[src/rtl/uart_pkg.sv]
// Shared UART definitions.
//  - Default oversample ratio and divisor widths.
//  - Divisor record {div_int, div_frac} at the default widths, for software-facing code and benches.
//  - calc_def_div(): clocks per oversample tick for a given clock, baud and oversample ratio,
//    rounded up.
package uart_pkg;

  localparam int unsigned UART_OVERSAMPLE = 16;
  localparam int unsigned UART_DIV_W      = 16;
  localparam int unsigned UART_FRAC_W     = 4;

  typedef struct packed {
    logic [UART_DIV_W-1:0]  div_int;
    logic [UART_FRAC_W-1:0] div_frac;
  } uart_div_t;

  function automatic int unsigned calc_def_div(input int unsigned clk_freq,
                                               input int unsigned baud,
                                               input int unsigned os);
    int unsigned den;
    den = baud * os;
    return (clk_freq + den - 1) / den;
  endfunction

endpackage

[src/rtl/uart_frac_acc.sv]
// Fractional-divisor accumulator for uart_baud_gen.
// Ports:
//  clk_i      system clock
//  rst_ni     synchronous reset, active-low
//  clr_i      clear the accumulator on the next edge (re-phase)
//  step_i     a period ends on this edge: accumulate frac_i
//  frac_i     fractional divisor, units of 1/2^FRAC_W clock
//  stretch_o  carry of acc + frac_i; the period now running is one clock longer
module uart_frac_acc
  import uart_pkg::*;
#(
  parameter int unsigned FRAC_W = UART_FRAC_W
) (
  input  logic              clk_i,
  input  logic              rst_ni,
  input  logic              clr_i,
  input  logic              step_i,
  input  logic [FRAC_W-1:0] frac_i,
  output logic              stretch_o
);

  logic [FRAC_W-1:0] acc_q, acc_d;
  logic [FRAC_W:0]   sum;

  always_comb begin
    sum   = {1'b0, acc_q} + {1'b0, frac_i};
    acc_d = acc_q;
    if (clr_i) begin
      acc_d = '0;
    end else if (step_i) begin
      acc_d = sum[FRAC_W-1:0];
    end
  end

  assign stretch_o = sum[FRAC_W];

  always_ff @(posedge clk_i) begin
    if (!rst_ni) begin
      acc_q <= '0;
    end else begin
      acc_q <= acc_d;
    end
  end

endmodule

[src/rtl/uart_baud_gen.sv]
// Baud / oversample tick generator for the UART TX and RX paths.
// Optional feature: define UART_BAUD_FRAC_EN to enable the fractional divisor (div_frac_i);
// otherwise div_frac_i is ignored and every period is exactly the integer divisor.
// Ports:
//  clk_i          system clock, rising edge
//  rst_ni         synchronous reset, active-low
//  en_i           1 = run, 0 = hold counters, no ticks
//  div_int_i      integer clocks per os_tick (values < 2 act as 2)
//  div_frac_i     fractional clocks per os_tick, 1/2^FRAC_W units
//  div_load_i     strobe: capture the divisor into the shadow
//  restart_i      strobe: re-phase all counters to zero
//  div_pending_o  shadow divisor captured but not yet active
//  os_tick_o      oversample strobe, one clock wide
//  bit_tick_o     bit strobe, on every OVERSAMPLE-th os_tick
//  baud_clk_o     square wave, one bit period, high for the second half of the bit
module uart_baud_gen
  import uart_pkg::*;
#(
  parameter int unsigned CLK_FREQ   = 50000000,
  parameter int unsigned BAUD_RATE  = 9600,
  parameter int unsigned OVERSAMPLE = UART_OVERSAMPLE,
  parameter int unsigned DIV_W      = UART_DIV_W,
  parameter int unsigned FRAC_W     = UART_FRAC_W
) (
  input  logic              clk_i,
  input  logic              rst_ni,
  input  logic              en_i,
  input  logic [DIV_W-1:0]  div_int_i,
  input  logic [FRAC_W-1:0] div_frac_i,
  input  logic              div_load_i,
  input  logic              restart_i,
  output logic              div_pending_o,
  output logic              os_tick_o,
  output logic              bit_tick_o,
  output logic              baud_clk_o
);

  localparam int unsigned CntW   = DIV_W + 1;
  localparam int unsigned OsW    = $clog2(OVERSAMPLE);
  localparam int unsigned DefDiv = calc_def_div(CLK_FREQ, BAUD_RATE, OVERSAMPLE);

  localparam logic [OsW-1:0]   OsLast = OsW'(OVERSAMPLE - 1);
  localparam logic [OsW-1:0]   OsHalf = OsW'(OVERSAMPLE / 2 - 1);
  localparam logic [DIV_W-1:0] DivMin = DIV_W'(2);
  localparam logic [DIV_W-1:0] DivDef = DIV_W'(DefDiv);

  function automatic logic [DIV_W-1:0] clamp_div(input logic [DIV_W-1:0] d);
    return (d < DivMin) ? DivMin : d;
  endfunction

  logic [CntW-1:0]   cnt_q, cnt_d;
  logic [OsW-1:0]    os_cnt_q, os_cnt_d;
  logic [DIV_W-1:0]  act_int_q, act_int_d;
  logic [FRAC_W-1:0] act_frac_q, act_frac_d;
  logic [DIV_W-1:0]  sh_int_q, sh_int_d;
  logic [FRAC_W-1:0] sh_frac_q, sh_frac_d;
  logic              pending_q, pending_d;
  logic              os_tick_q, os_tick_d;
  logic              bit_tick_q, bit_tick_d;
  logic              baud_q, baud_d;

  logic              stretch;
  logic [CntW-1:0]   period_m1;
  logic              wrap;

  // act_int_q is never below 2, so period_m1 is never negative.
  assign period_m1 = {1'b0, act_int_q} + {{DIV_W{1'b0}}, stretch} - CntW'(1);
  // >= rather than == so a divisor made active while disabled can shrink below cnt_q safely.
  assign wrap      = en_i && (cnt_q >= period_m1);

`ifdef UART_BAUD_FRAC_EN
  uart_frac_acc #(
    .FRAC_W(FRAC_W)
  ) u_frac_acc (
    .clk_i    (clk_i),
    .rst_ni   (rst_ni),
    .clr_i    (restart_i),
    .step_i   (wrap && !restart_i),
    .frac_i   (act_frac_q),
    .stretch_o(stretch)
  );
`else
  assign stretch = 1'b0;
  logic unused_frac;
  assign unused_frac = ^act_frac_q;
`endif

  always_comb begin
    cnt_d      = cnt_q;
    os_cnt_d   = os_cnt_q;
    act_int_d  = act_int_q;
    act_frac_d = act_frac_q;
    sh_int_d   = sh_int_q;
    sh_frac_d  = sh_frac_q;
    pending_d  = pending_q;
    os_tick_d  = 1'b0;
    bit_tick_d = 1'b0;
    baud_d     = baud_q;

    if (restart_i) begin
      cnt_d    = '0;
      os_cnt_d = '0;
      baud_d   = 1'b0;
      // A load alongside restart bypasses the shadow and takes effect at once.
      if (div_load_i) begin
        sh_int_d   = div_int_i;
        sh_frac_d  = div_frac_i;
        act_int_d  = clamp_div(div_int_i);
        act_frac_d = div_frac_i;
        pending_d  = 1'b0;
      end else if (pending_q) begin
        act_int_d  = clamp_div(sh_int_q);
        act_frac_d = sh_frac_q;
        pending_d  = 1'b0;
      end
    end else if (en_i) begin
      if (wrap) begin
        cnt_d      = '0;
        os_tick_d  = 1'b1;
        bit_tick_d = (os_cnt_q == OsLast);
        os_cnt_d   = (os_cnt_q == OsLast) ? '0 : os_cnt_q + OsW'(1);
        if (os_cnt_q == OsHalf) begin
          baud_d = 1'b1;
        end
        if (os_cnt_q == OsLast) begin
          baud_d = 1'b0;
        end
        // Divisor switches only on a period boundary so no tick is glitched.
        if (pending_q) begin
          act_int_d  = clamp_div(sh_int_q);
          act_frac_d = sh_frac_q;
          pending_d  = 1'b0;
        end
      end else begin
        cnt_d = cnt_q + CntW'(1);
      end
      // A load on the wrap edge waits for the following boundary.
      if (div_load_i) begin
        sh_int_d  = div_int_i;
        sh_frac_d = div_frac_i;
        pending_d = 1'b1;
      end
    end else begin
      // Disabled: no boundary to wait for, so the divisor applies straight away.
      if (div_load_i) begin
        sh_int_d   = div_int_i;
        sh_frac_d  = div_frac_i;
        act_int_d  = clamp_div(div_int_i);
        act_frac_d = div_frac_i;
        pending_d  = 1'b0;
      end else if (pending_q) begin
        act_int_d  = clamp_div(sh_int_q);
        act_frac_d = sh_frac_q;
        pending_d  = 1'b0;
      end
    end
  end

  always_ff @(posedge clk_i) begin
    if (!rst_ni) begin
      cnt_q      <= '0;
      os_cnt_q   <= '0;
      act_int_q  <= clamp_div(DivDef);
      act_frac_q <= '0;
      sh_int_q   <= DivDef;
      sh_frac_q  <= '0;
      pending_q  <= 1'b0;
      os_tick_q  <= 1'b0;
      bit_tick_q <= 1'b0;
      baud_q     <= 1'b0;
    end else begin
      cnt_q      <= cnt_d;
      os_cnt_q   <= os_cnt_d;
      act_int_q  <= act_int_d;
      act_frac_q <= act_frac_d;
      sh_int_q   <= sh_int_d;
      sh_frac_q  <= sh_frac_d;
      pending_q  <= pending_d;
      os_tick_q  <= os_tick_d;
      bit_tick_q <= bit_tick_d;
      baud_q     <= baud_d;
    end
  end

  assign div_pending_o = pending_q;
  assign os_tick_o     = os_tick_q;
  assign bit_tick_o    = bit_tick_q;
  assign baud_clk_o    = baud_q;

endmodule

[config.mk]
export PLATFORM = asap7
export DESIGN_NAME = uart_baud_gen
export DESIGN_NICKNAME = d
export VERILOG_FILES = /design/src/rtl/uart_pkg.sv /design/src/rtl/uart_frac_acc.sv /design/src/rtl/uart_baud_gen.sv
export SDC_FILE = /design/constraint.sdc
export NUM_CORES = 1
export LEC_CHECK = 0
export ABC_AREA = 1
export CORE_ASPECT_RATIO = 1.5
export CORE_MARGIN = 2
export CORE_UTILIZATION = 45
export CORNER = TC
export DETAILED_ROUTE_END_ITERATION = 6
export DONT_BUFFER_PORTS = 1
export SETUP_SLACK_MARGIN = 10.0
export SLEW_MARGIN = 20
export SYNTH_ARGS = -nofsm -noshare
export SYNTH_HDL_FRONTEND = slang
export SYNTH_SLANG_ARGS = --single-unit
export TNS_END_PERCENT = 10
[constraint.sdc]
# times in ps, capacitances in fF
create_clock -name clk_i -period 540 [get_ports clk_i]
set_clock_uncertainty 10 [all_clocks]
set_input_delay 0 -clock clk_i [delete_from_list [all_inputs] [get_ports clk_i]]
set_output_delay 0 -clock clk_i [all_outputs]
set_load 1 [all_outputs]
Yosys cells after proc, flatten, opt, wreduce, memory -nomap -nowiden
Cells that the tools add are included.
Word-level totals
  register bits after elaboration: 57
  word-level logic and storage cells: 42
Cells by class
  equality and inequality tests: 3
  reductions and logical operators: 8
  muxes and demuxes: 14
  bitwise gates (word level): 3
  add/subtract/negate cells: 3
  order comparisons: 3
Operators by type and width (number)
  $mux W16: 7
  $lt A16 B2 Y1 const B: 2
  $add A17 B1 Y17 const B: 1
  $ge A17 B17 Y1: 1
  $mux W17: 1
  $sub A16 B1 Y17 const B: 1
  $mux W1: 5
  $add A4 B1 Y4 const B: 1
  $eq A4 B3 Y1 const B: 1
  $eq A4 B4 Y1 const B: 1
  $mux W4: 1
  $reduce_bool A2 Y1: 2
  $reduce_or A4 Y1: 1
  $ne A3 B1 Y1 const B: 1
  $not A1 Y1: 3
  $reduce_and A3 Y1: 1
  $reduce_or A3 Y1: 1
  $reduce_and A2 Y1: 1
  $reduce_or A2 Y1: 1
  $logic_and A1 B1 Y1: 1

Logic depth before layout (Yosys ltp)
Gate-level depths: netlist of run 1.
  word-level depth: 6
  depth in mapped cells: 18
  mapped depth without buffers: 17

Worst setup path before layout of run 1
No wires, ideal clock.
  path type: register to register
  from: register act_int_q[7]
  to: register act_int_q[13]
  arrival time: 431.0 ps
  stages on the path, launching flop included: 17
  path slack: 78.7 ps
  required time: 509.6 ps
  setup time: 20.4 ps
  buffers on the path: 1
  cell sequence: DFFHQNx1 > NAND2x1 > NOR2x1 > NAND2x1 > NOR2x1 > NAND2x1 > XOR2x2 > INVx1 > NOR2x1 > NAND2x1 > NOR2x1 > NAND2x1 > NAND3x2 > OAI21x1 > BUFx6f > OAI21x1 > NOR2x2
Between the ends
  word-level cells in the longest chain between the ends: 4
RTL lines
  from (decl): RTL line uart_baud_gen.sv:53  | logic [DIV_W-1:0] act_int_q, act_int_d;
  from (signal assigned): RTL line uart_baud_gen.sv:163  | act_int_q <= clamp_div(DivDef);
  from (signal assigned): RTL line uart_baud_gen.sv:174  | act_int_q <= act_int_d;
  $sub A16 B1 Y17: RTL line uart_baud_gen.sv:67  | assign period_m1 = {1'b0, act_int_q} + {{DIV_W{1'b0}}, stretch} - CntW'(1);
  $ge A17 B17 Y1: RTL line uart_baud_gen.sv:69  | assign wrap = en_i && (cnt_q >= period_m1);
  $logic_and A1 B1 Y1: RTL line uart_baud_gen.sv:69
  $ne A3 B1 Y1 (no source line)
No other way between the ends.
A chain may end at the register's enable or synchronous reset.

Final worst setup path of run 1
  from: register act_int_q[1]
  to: register act_int_q[12]
Same word-level chain as after synthesis.

==> summary.md, run 1 <==
| Metric | Value |
|---|---|
| DP Worst Slack | 40.4 ps |
| Status | finished, final reports clean |
| Drt drc | 0 |
| RSZ-0062 raised after global routing | false |
| Drt pass-1 iters | 4 |
| DRT M2 WL | 403 µm |
| CORE AREA | 133 µm² |
| Die Height | 18.4 µm |
| Prevailing post-synth register cell | DFFHQNx1 |
| Hold_sp | restart_i |
| Maximum VDD drop | 0.00150 V |
| Post-Syn Nets | 560 |
| Synth-to-Final Area Change | 18.8% |
| Routed vias/inst | 6.15 |
| Routed Antenna Nets | 0 |
| Max cap viols | 0 |
| XOR/XNOR Fraction of Synth Area | 4.13% |
| Setup TNS | 0 ps |
| Post-synth cell types | 34 |
| R2R depth | 18 |
| Clock power frac | 29.8% |
| Crit path required time | 581 ps |
| Arrival time worst endpoint | 546 ps |
| M2 Use GR | 11.3% |
| HP Class | in2reg |
| R2r startpoint | act_int_q[1] |
| Final Net Count | 667 |
| Dpl hpwl | 929 µm |
| Ant. Diodes | 0 |
| IO Port Bufs | 0 |
| Most frequent cells in the layout | BUFx2, INVx1, NAND2x1 |
| GR Util M4 | 1.80% |
| Largest family of logic cells by synthesized area | simple AND/OR/NAND/NOR gates |
| Gpl congestion | 0.593 |
| Pwr Total | 0.315 mW |
| Pwr Density | 4270 nW/µm² |
| Final setup viols | 0 |
| Area share of the largest cell type after synthesis | 26.7% |
| Post-synthesis simple-gate area fraction | 38.3% |
| Async set-or-reset flop fraction in the synthesized netlist | 0% |
| Clock Tree Buf Depth | 2 |
| Sw Share | 32.3% |
| M3 wire length | 694 µm |
| Worst-Skew Late Latency | 62 ps |
| Switching power | 0.102 mW |
| I/O Pins | 29 |
| Leakage | 62.2 nW |
| RR Endpoint | act_int_q[12] |
| Clk slew on worst S/H paths | 22 ps |
| Adder-cell share of the synthesized area | 0.211% |
| Sequential cell area fraction in the yosys report | 26.7% |
| Row Count | 52 |
| Max frequency | 1980 MHz |
| WHS | 3.26 ps |
| Final Max Slew Viols | 0 |
| Post-synthesis sequential element count | 57 |
| Fillers | 735 |
| Starting Density | 46.6% |
| FF+latch area | 16.7 µm² |
| Startpoint types | flop |
| Worst slew margin | 58.2% |
| Final Hold Fails | 0 |
| Mapped Avg Cell Area | 0.116 µm² |
| H-Tree Depth | 3 |
| Sink Count | 57 |
| Yosys top cell by area | DFFHQNx1 |
| Power share of the combinational group | 26.8% |
| CP Class | reg2reg |
| First-pass GRT wire length | 2020 µm |
| GR Util M3 | 14.3% |
| Seq pwr share | 43.4% |
| Routed WL per cell | 1.62 µm |
| Leading cell type in the layout, fill and taps excluded | BUFx2 |
| Fraction of layout cells with a size suffix above 1 | 33.6% |
| TritonCTS buffer count | 9 |
| Final worst slack | 34.8 ps |
| CP Max Fanout | 12 |
| Synth area leaders | DFFHQNx1, NAND2x1, NOR2x1 |
| WL final | 1220 µm |
| YS warnings | 1 |
| Global-route usage over all layers | 6.12% |
| Die area | 250 µm² |
| Global route hottest layer | M3 |
| Vias in the first global route | 4494 |
| Worst Hold Endpoint | act_int_q[15] |
| M4 WL | 77 µm |
| Tcrit/Tclk final | 93.6% |
| Syn Std Cell Area | 62.2 µm² |
| Post-synthesis compound-gate area fraction | 22.0% |
| Root Buffer Master | BUFx4 |
| Final Critical Period | 505 ps |
| Cells after Synth | 535 |
| Multi-input logic area | 40.2 µm² |
| Initial drt markers | 81 |
| CTS tree | done |
| FF-to-FF setup slack | 35 ps |
| Final core utilization | 55.4% |
| GRT overflow | 0 |
| Int Power | 0.213 mW |
| CP endpoint kind | flop |
| Worst Max-Slew Pin Slew | 134 ps |
| Hold Path Depth | 6 |
| Largest net degree at the start of global routing | 32 |
| Via count | 4616 |
| Die Wd | 13.6 µm |
-- per-layer routing --
layer | vias to the layer above | share of wire [%]
M7 | - | 0
M6 | 0 | 0
M5 | 0 | 3.4
M4 | 30 | 6.3
M3 | 174 | 57
M2 | 2458 | 33
M1 | 1954 | -
-- cells by family after synthesis --
logic type,count (synthesis)
adder cells (fa/ha/maj),1
flip-flops,57
AND/OR/NAND/NOR,234
AO/OA/AOI/OAI,123
buffers and inverters,104
XOR/XNOR,16
-- critical path: stages, from the launching register on --
cell and delay [ps]:
DFFHQNx2 76, NAND2x2 38, NOR2x2 36, NAND2x2 35
OAI21x1 25, NAND3x1 23, NAND2x1 13, NAND2x1 19
INVx1 13, NAND2x1 15, NOR2x1 12, NAND2x1 22
NAND3x2 21, OAI21x1 32, BUFx6f 33, OAI21x1 11
BUFx2 26, NOR2x1 9, BUFx2 17
-- Yosys cell counts (2+ instances only) --
| cell | n |
|---|---|
| OR5x1 | 2 |
| DFFHQNx1 | 57 |
| INVx1 | 86 |
| AO21x1 | 17 |
| NAND2x2 | 6 |
| NOR2x1 | 63 |
| NAND3x1 | 14 |
| AND2x2 | 26 |
| BUFx2 | 10 |
| NOR2x2 | 8 |
| BUFx6f | 4 |
| AND4x1 | 12 |
| XOR2x2 | 15 |
| AOI21x1 | 27 |
| NAND2x1 | 67 |
| OAI21x1 | 40 |
| AND3x1 | 7 |
| NOR3x1 | 13 |
| AND4x2 | 2 |
| OR3x1 | 10 |
| AOI22x1 | 2 |
| OA21x2 | 22 |
| BUFx3 | 2 |
| AO32x1 | 13 |
-- state kept, by name (all words and copies together) (netlist names) --
name and cells:
sh_int_q 16, os_cnt_q 4, div_pending_o 1, os_tick_o 1, cnt_q 17, bit_tick_o 1, act_int_q 16, baud_clk_o 1
-- per-stage QoR --
step | instances | instance area, µm²
after floorplan | 535 | 62.2
after global placement | 632 | 64.5
after detailed placement | 632 | 64.5
after CTS | 735 | 72.5
after global routing | 750 | 73.9
final | 750 | 73.9
-- worst max-delay path by stage --
stage / startpoint / endpoint / slack [ps] / depth (start not counted)
3_3_place_gp: act_int_q[3] / cnt_q[16] / 45 / 15
3_5_place_dp: act_int_q[3] / cnt_q[16] / 40 / 15
2_1_floorplan: act_int_q[7] / act_int_q[13] / 79 / 16
4_1_cts: act_int_q[3] / act_int_q[12] / 20 / 18
5_1_grt: act_int_q[5] / act_int_q[12] / 14 / 18
6_report: act_int_q[1] / act_int_q[12] / 35 / 18
-- area by class of cell --
type,instances,area share [%]
clock buffers,11,1.68
clock inverters,4,0.434
inverters,87,5.17
multi-input cells,374,54.4
flip-flops and latches,57,22.6
well taps,104,4.11
repair buffers,113,11.6
-- power groups by stage --
stage / clock network [mW] / logic [mW] / registers, mW
after global routing: 0.100 / 0.0886 / 0.137
after global placement: 0 / 0.0661 / 0.141
after floorplan: 0 / 0.0635 / 0.141
final: 0.0938 / 0.0843 / 0.137
after detailed placement: 0 / 0.0666 / 0.142
after CTS: 0.0963 / 0.0809 / 0.137
-- repair_timing --
action / 4_1_cts / 5_1_grt
setup endpoints to repair: 0 / 1
hold buffers: 88 / 5
gates resized for setup: 0 / 4
setup buffers: 0 / 10
hold endpoints to repair: 57 / 5
Power figures use the tool's default switching activity.
==> run 2, diff against run 1 <==
BUFFER_PORTS_ARGS = -buffer_cell BUFx2_ASAP7_75t_R   (was not set)
DONT_BUFFER_PORTS = not set   (was 1)
SETUP_SLACK_MARGIN = not set   (was 10.0)
==> run 2 against run 1 <==
Against the previous run:
- clock power grew 1%
- core utilization shrank 1.2 points
- non-clock buffer count shrank 19
- sequential power is essentially flat
- die area is the same
- critical path depth shrank 3
- flip-flop and latch count is the same
- maximum frequency grew 0.45%
==> summary.md, run 2 (synthesized netlist as in run 1, its figures left out) <==
| Metric | Value |
|---|---|
| Leakage | 60.0 nW |
| Setup TNS | 0 ps |
| Max cap viols | 0 |
| CORE AREA | 133 µm² |
| Pwr Density | 4310 nW/µm² |
| Worst Max-Slew Pin Slew | 132 ps |
| First-pass GRT wire length | 1970 µm |
| Arrival time worst endpoint | 544 ps |
| Register with the most flip-flops | cnt_q |
| Most frequent cells in the layout | INVx1, BUFx2, NAND2x1 |
| TritonCTS buffer count | 9 |
| Routed Antenna Nets | 0 |
| H-Tree Depth | 3 |
| Gpl congestion | 0.594 |
| Startpoint types | flop |
| I/O Pins | 29 |
| Number of flip-flops under the largest register name | 17 |
| Final Net Count | 648 |
| Initial drt markers | 84 |
| Fraction of layout cells with a size suffix above 1 | 30.9% |
| CP Class | reg2reg |
| Sink Count | 57 |
| Die area | 250 µm² |
| Clock Tree Buf Depth | 2 |
| Die Wd | 13.6 µm |
| Die Height | 18.4 µm |
| Final Hold Fails | 0 |
| Row Count | 52 |
| Final core utilization | 54.1% |
| Final Critical Period | 503 ps |
| WL final | 1210 µm |
| RSZ-0062 raised after global routing | false |
| Largest regs | cnt_q x17, act_int_q x16, sh_int_q x16 |
| Routed WL per cell | 1.65 µm |
| Largest net degree at the start of global routing | 32 |
| HP Class | in2reg |
| Postcts setup bufs | 0 |
| Worst-Skew Late Latency | 62 ps |
| Vias in the first global route | 4304 |
| Fin area | 72.2 µm² |
| Ant. Diodes | 0 |
| Final Max Slew Viols | 0 |
| Drt drc | 0 |
| Via count | 4447 |
| Leading cell type in the layout, fill and taps excluded | INVx1 |
| CP endpoint kind | flop |
| Max frequency | 1990 MHz |
| Worst slew margin | 58.8% |
| Final setup viols | 0 |
| Crit path required time | 581 ps |
| Clk slew on worst S/H paths | 22 ps |
| Root Buffer Master | BUFx4 |
| CTS tree | done |
| Global-route usage over all layers | 6.03% |
| Dpl cell area | 66.3 µm² |
| Starting Density | 46.6% |
| GRT overflow | 0 |
| Drt pass-1 iters | 4 |
| Routed vias/inst | 6.08 |
| Tcrit/Tclk final | 93.1% |
| Dpl hpwl | 948 µm |
| Maximum VDD drop | 0.00130 V |
| Synth-to-Final Area Change | 16.2% |
| CP Max Fanout | 16 |
| IO Port Bufs | 24 |
| Status | finished, final reports clean |
## run 2: through the flow
stage	setup WS (ps)	hold slack, ps	instances	power [mW]
6_report	37.1	1.55	731	0.311
5_1_grt	17.3	0.715	731	0.322
4_1_cts	39.0	0.740	730	0.313
3_5_place_dp	37.6	16.3	656	0.214
3_3_place_gp	43.2	15.9	656	0.214
2_1_floorplan	78.7	-3.17	535	0.205
## run 2: metal layers
metal | track usage [%] | routed length [µm]
M2 | 11.0 | 418
M3 | 14.2 | 694
M4 | 1.86 | 63
M5 | 1.68 | 32
M6 | 0 | 0
M7 | 0 | 0
## run 2: final timing paths
kind | start | to | slack [ps] | depth (start not counted)
worst min register to register | cnt_q[16] | cnt_q[16] | 45 | 1
worst min-delay path | rst_ni | act_int_q[0] | 2 | 4
worst max register to register | act_int_q[5] | cnt_q[16] | 37 | 15
worst max-delay path | act_int_q[5] | cnt_q[16] | 37 | 15
## run 2: what timing repair did
action                                 in CTS  in global routing
hold buffers                               59                  1
resized for setup                           0                  0
endpoints found under the hold margin      47                  1
## run 2: cell type report
| cell class | count | area [µm²] |
|---|---|---|
| fill | 763 | 61.2 |
| clock inverter | 4 | 0.321 |
| clock buffer | 11 | 1.24 |
| sequential | 57 | 16.6 |
| timing repair buffer | 94 | 7.06 |
| multi-input combinational | 374 | 40.1 |
| inverter | 87 | 3.82 |
| tap | 104 | 3.03 |
## run 2: worst max-delay path: stages, from the launching register on
cell	delay, ps
DFFHQNx1	75
NAND2x1	35
NOR2x2	32
NAND2x2	30
NOR2x1	19
NAND2x1	20
XOR2x2	34
INVx1	16
NOR2x1	16
NAND2x1	20
NOR2x1	18
NAND2x1	23
NAND3x2	21
NAND2x2	48
NAND2x2	42
AOI21x1	22
## run 2: power by group
part / switching (mW) / internal (mW) / total (mW)
combinational: 0.0458 / 0.0343 / 0.0802
sequential: 0.00578 / 0.131 / 0.136
clock: 0.0504 / 0.0443 / 0.0947
==> run 3, diff against run 2 <==
CORE_ASPECT_RATIO = 1.2   (was 1.5)
==> run 3 against run 2 <==
Against the previous run:
- maximum frequency is 1.7% lower
- sequential share of layout area is 0.060 points lower
- core utilization is 0.49 points lower
- critical path type unchanged
- combinational power is 2% lower
- non-clock buffer count is 1 higher
- routed wire length is 3.6% lower
- setup slack worse by 8.8 ps
==> summary.md, run 3 (synthesized netlist as in run 1, its figures left out) <==
| Metric | Value |
|---|---|
| Die Height | 16.9 µm |
| Final Hold Fails | 0 |
| Critical path origin | act_int_q[1] |
| Fillers | 728 |
| Vias in the first global route | 4279 |
| Register with the most flip-flops | cnt_q |
| Crit path required time | 579 ps |
| Worst-Skew Late Latency | 63 ps |
| Sink Count | 57 |
| Max cap viols | 0 |
| Root Buffer Master | BUFx4 |
| Largest regs | cnt_q x17, act_int_q x16, sh_int_q x16 |
| Drt pass-1 iters | 3 |
| CORE AREA | 135 µm² |
| R2r startpoint | act_int_q[1] |
| Starting Density | 46.1% |
| Startpoint types | flop |
| CP Class | reg2reg |
| Hold_sp | div_int_i[7] |
| Final worst slack | 28.3 ps |
| R2R depth | 15 |
| Global-route usage over all layers | 5.98% |
| Dpl hpwl | 900 µm |
| IO Port Bufs | 24 |
| Worst slew margin | 57.4% |
| CP endpoint kind | flop |
| GRT overflow | 0 |
| Cell Count, Final, Fillers Out | 723 |
| Leakage | 60.4 nW |
| H-Tree Depth | 3 |
| Routed Antenna Nets | 0 |
| Worst Max-Slew Pin Slew | 136 ps |
| Final Max Slew Viols | 0 |
| Setup TNS | 0 ps |
| I/O Pins | 29 |
| Synth-to-Final Area Change | 16.5% |
| Largest net degree at the start of global routing | 32 |
| Drt drc | 0 |
| Number of flip-flops under the largest register name | 17 |
| Multi-input logic area | 40.1 µm² |
| Status | finished, final reports clean |
| Final Critical Period | 512 ps |
| Routed vias/inst | 6.10 |
| WL final | 1160 µm |
| TritonCTS buffer count | 9 |
| Final setup viols | 0 |
| Routed WL per cell | 1.61 µm |
| Maximum VDD drop | 0.00197 V |
| Tcrit/Tclk final | 94.8% |
| Most frequent cells in the layout | BUFx2, INVx1, NAND2x1 |
| DP Worst Slack | 31.4 ps |
| Ant. Diodes | 0 |
| FF+latch area | 16.6 µm² |
| Leading cell type in the layout, fill and taps excluded | BUFx2 |
| Via count | 4408 |
| WHS | 3.82 ps |
| Placed insts | 641 |
| # resized after CTS | 0 |
| HP Class | in2reg |
| CTS tree | done |
| Postcts setup bufs | 0 |
| CP Max Fanout | 16 |
| Max frequency | 1950 MHz |
| Die area | 249 µm² |
| RSZ-0062 raised after global routing | false |
| Pwr Total | 0.333 mW |
| Hold Path Depth | 5 |
| Initial drt markers | 89 |
| Clock Tree Buf Depth | 2 |
| Gpl congestion | 0.554 |
| Die Wd | 14.7 µm |
| First-pass GRT wire length | 1950 µm |
| Fraction of layout cells with a size suffix above 1 | 31.2% |
| Row Count | 47 |
| Clk slew on worst S/H paths | 22 ps |
| Final Net Count | 649 |
| Arrival time worst endpoint | 551 ps |
| Pwr Density | 4600 nW/µm² |
-- run 3: worst paths after layout --
| kind | slack, ps | endpoint |
|---|---|---|
| setup / recovery | 28 | cnt_q[16] |
| hold / removal | 4 | sh_int_q[7] |
| setup reg to reg | 28 | cnt_q[16] |
| hold reg to reg | 44 | cnt_q[16] |
-- run 3: cell type report --
class                           count  area share, %
Clock buffer                       14           2.58
Multi-Input combinational cell    374           55.4
Inverter                           87           5.27
Tap cell                           94           3.78
Sequential cell                    57           23.0
Timing Repair Buffer               95           9.74
Clock inverter                      2          0.242
-- run 3: layer usage --
layer | global-route usage (%) | wire, µm
M7 | 0 | 0
M6 | 0 | 0
M5 | 1.42 | 20
M4 | 2.13 | 67
M3 | 12.7 | 613
M2 | 12.5 | 462
-- run 3: per-stage QoR --
step	instance area, µm²	utilization, %
floorplan	62.2	-
global placement	65.6	48.6
detailed placement	65.6	48.6
CTS	72.4	53.6
global route	72.4	53.6
finish	72.4	53.6
-- run 3: worst max-delay path, stage by stage (launching register included) --
cell,delay (ps)
DFFHQNx1,74
NAND2x2,41
NOR2x2,34
NAND2x2,33
NOR2x1,19
NAND2x1,21
XOR2x2,34
INVx1,15
NOR2x1,15
NAND2x1,18
NOR2x1,16
NAND2x1,22
NAND3x2,21
NAND2x2,49
NAND2x2,41
AOI21x1,21
-- run 3: timing repair --
item                                    in CTS  in global routing
endpoints found under the setup margin       0                  0
hold endpoints to repair                    46                  0
hold buffers                                66                  0
-- run 3: report_power, final --
part | switching, mW | internal, mW | total [mW]
sequential | 0.00638 | 0.131 | 0.137
combinational | 0.0446 | 0.0340 | 0.0787
clock | 0.0512 | 0.0663 | 0.118
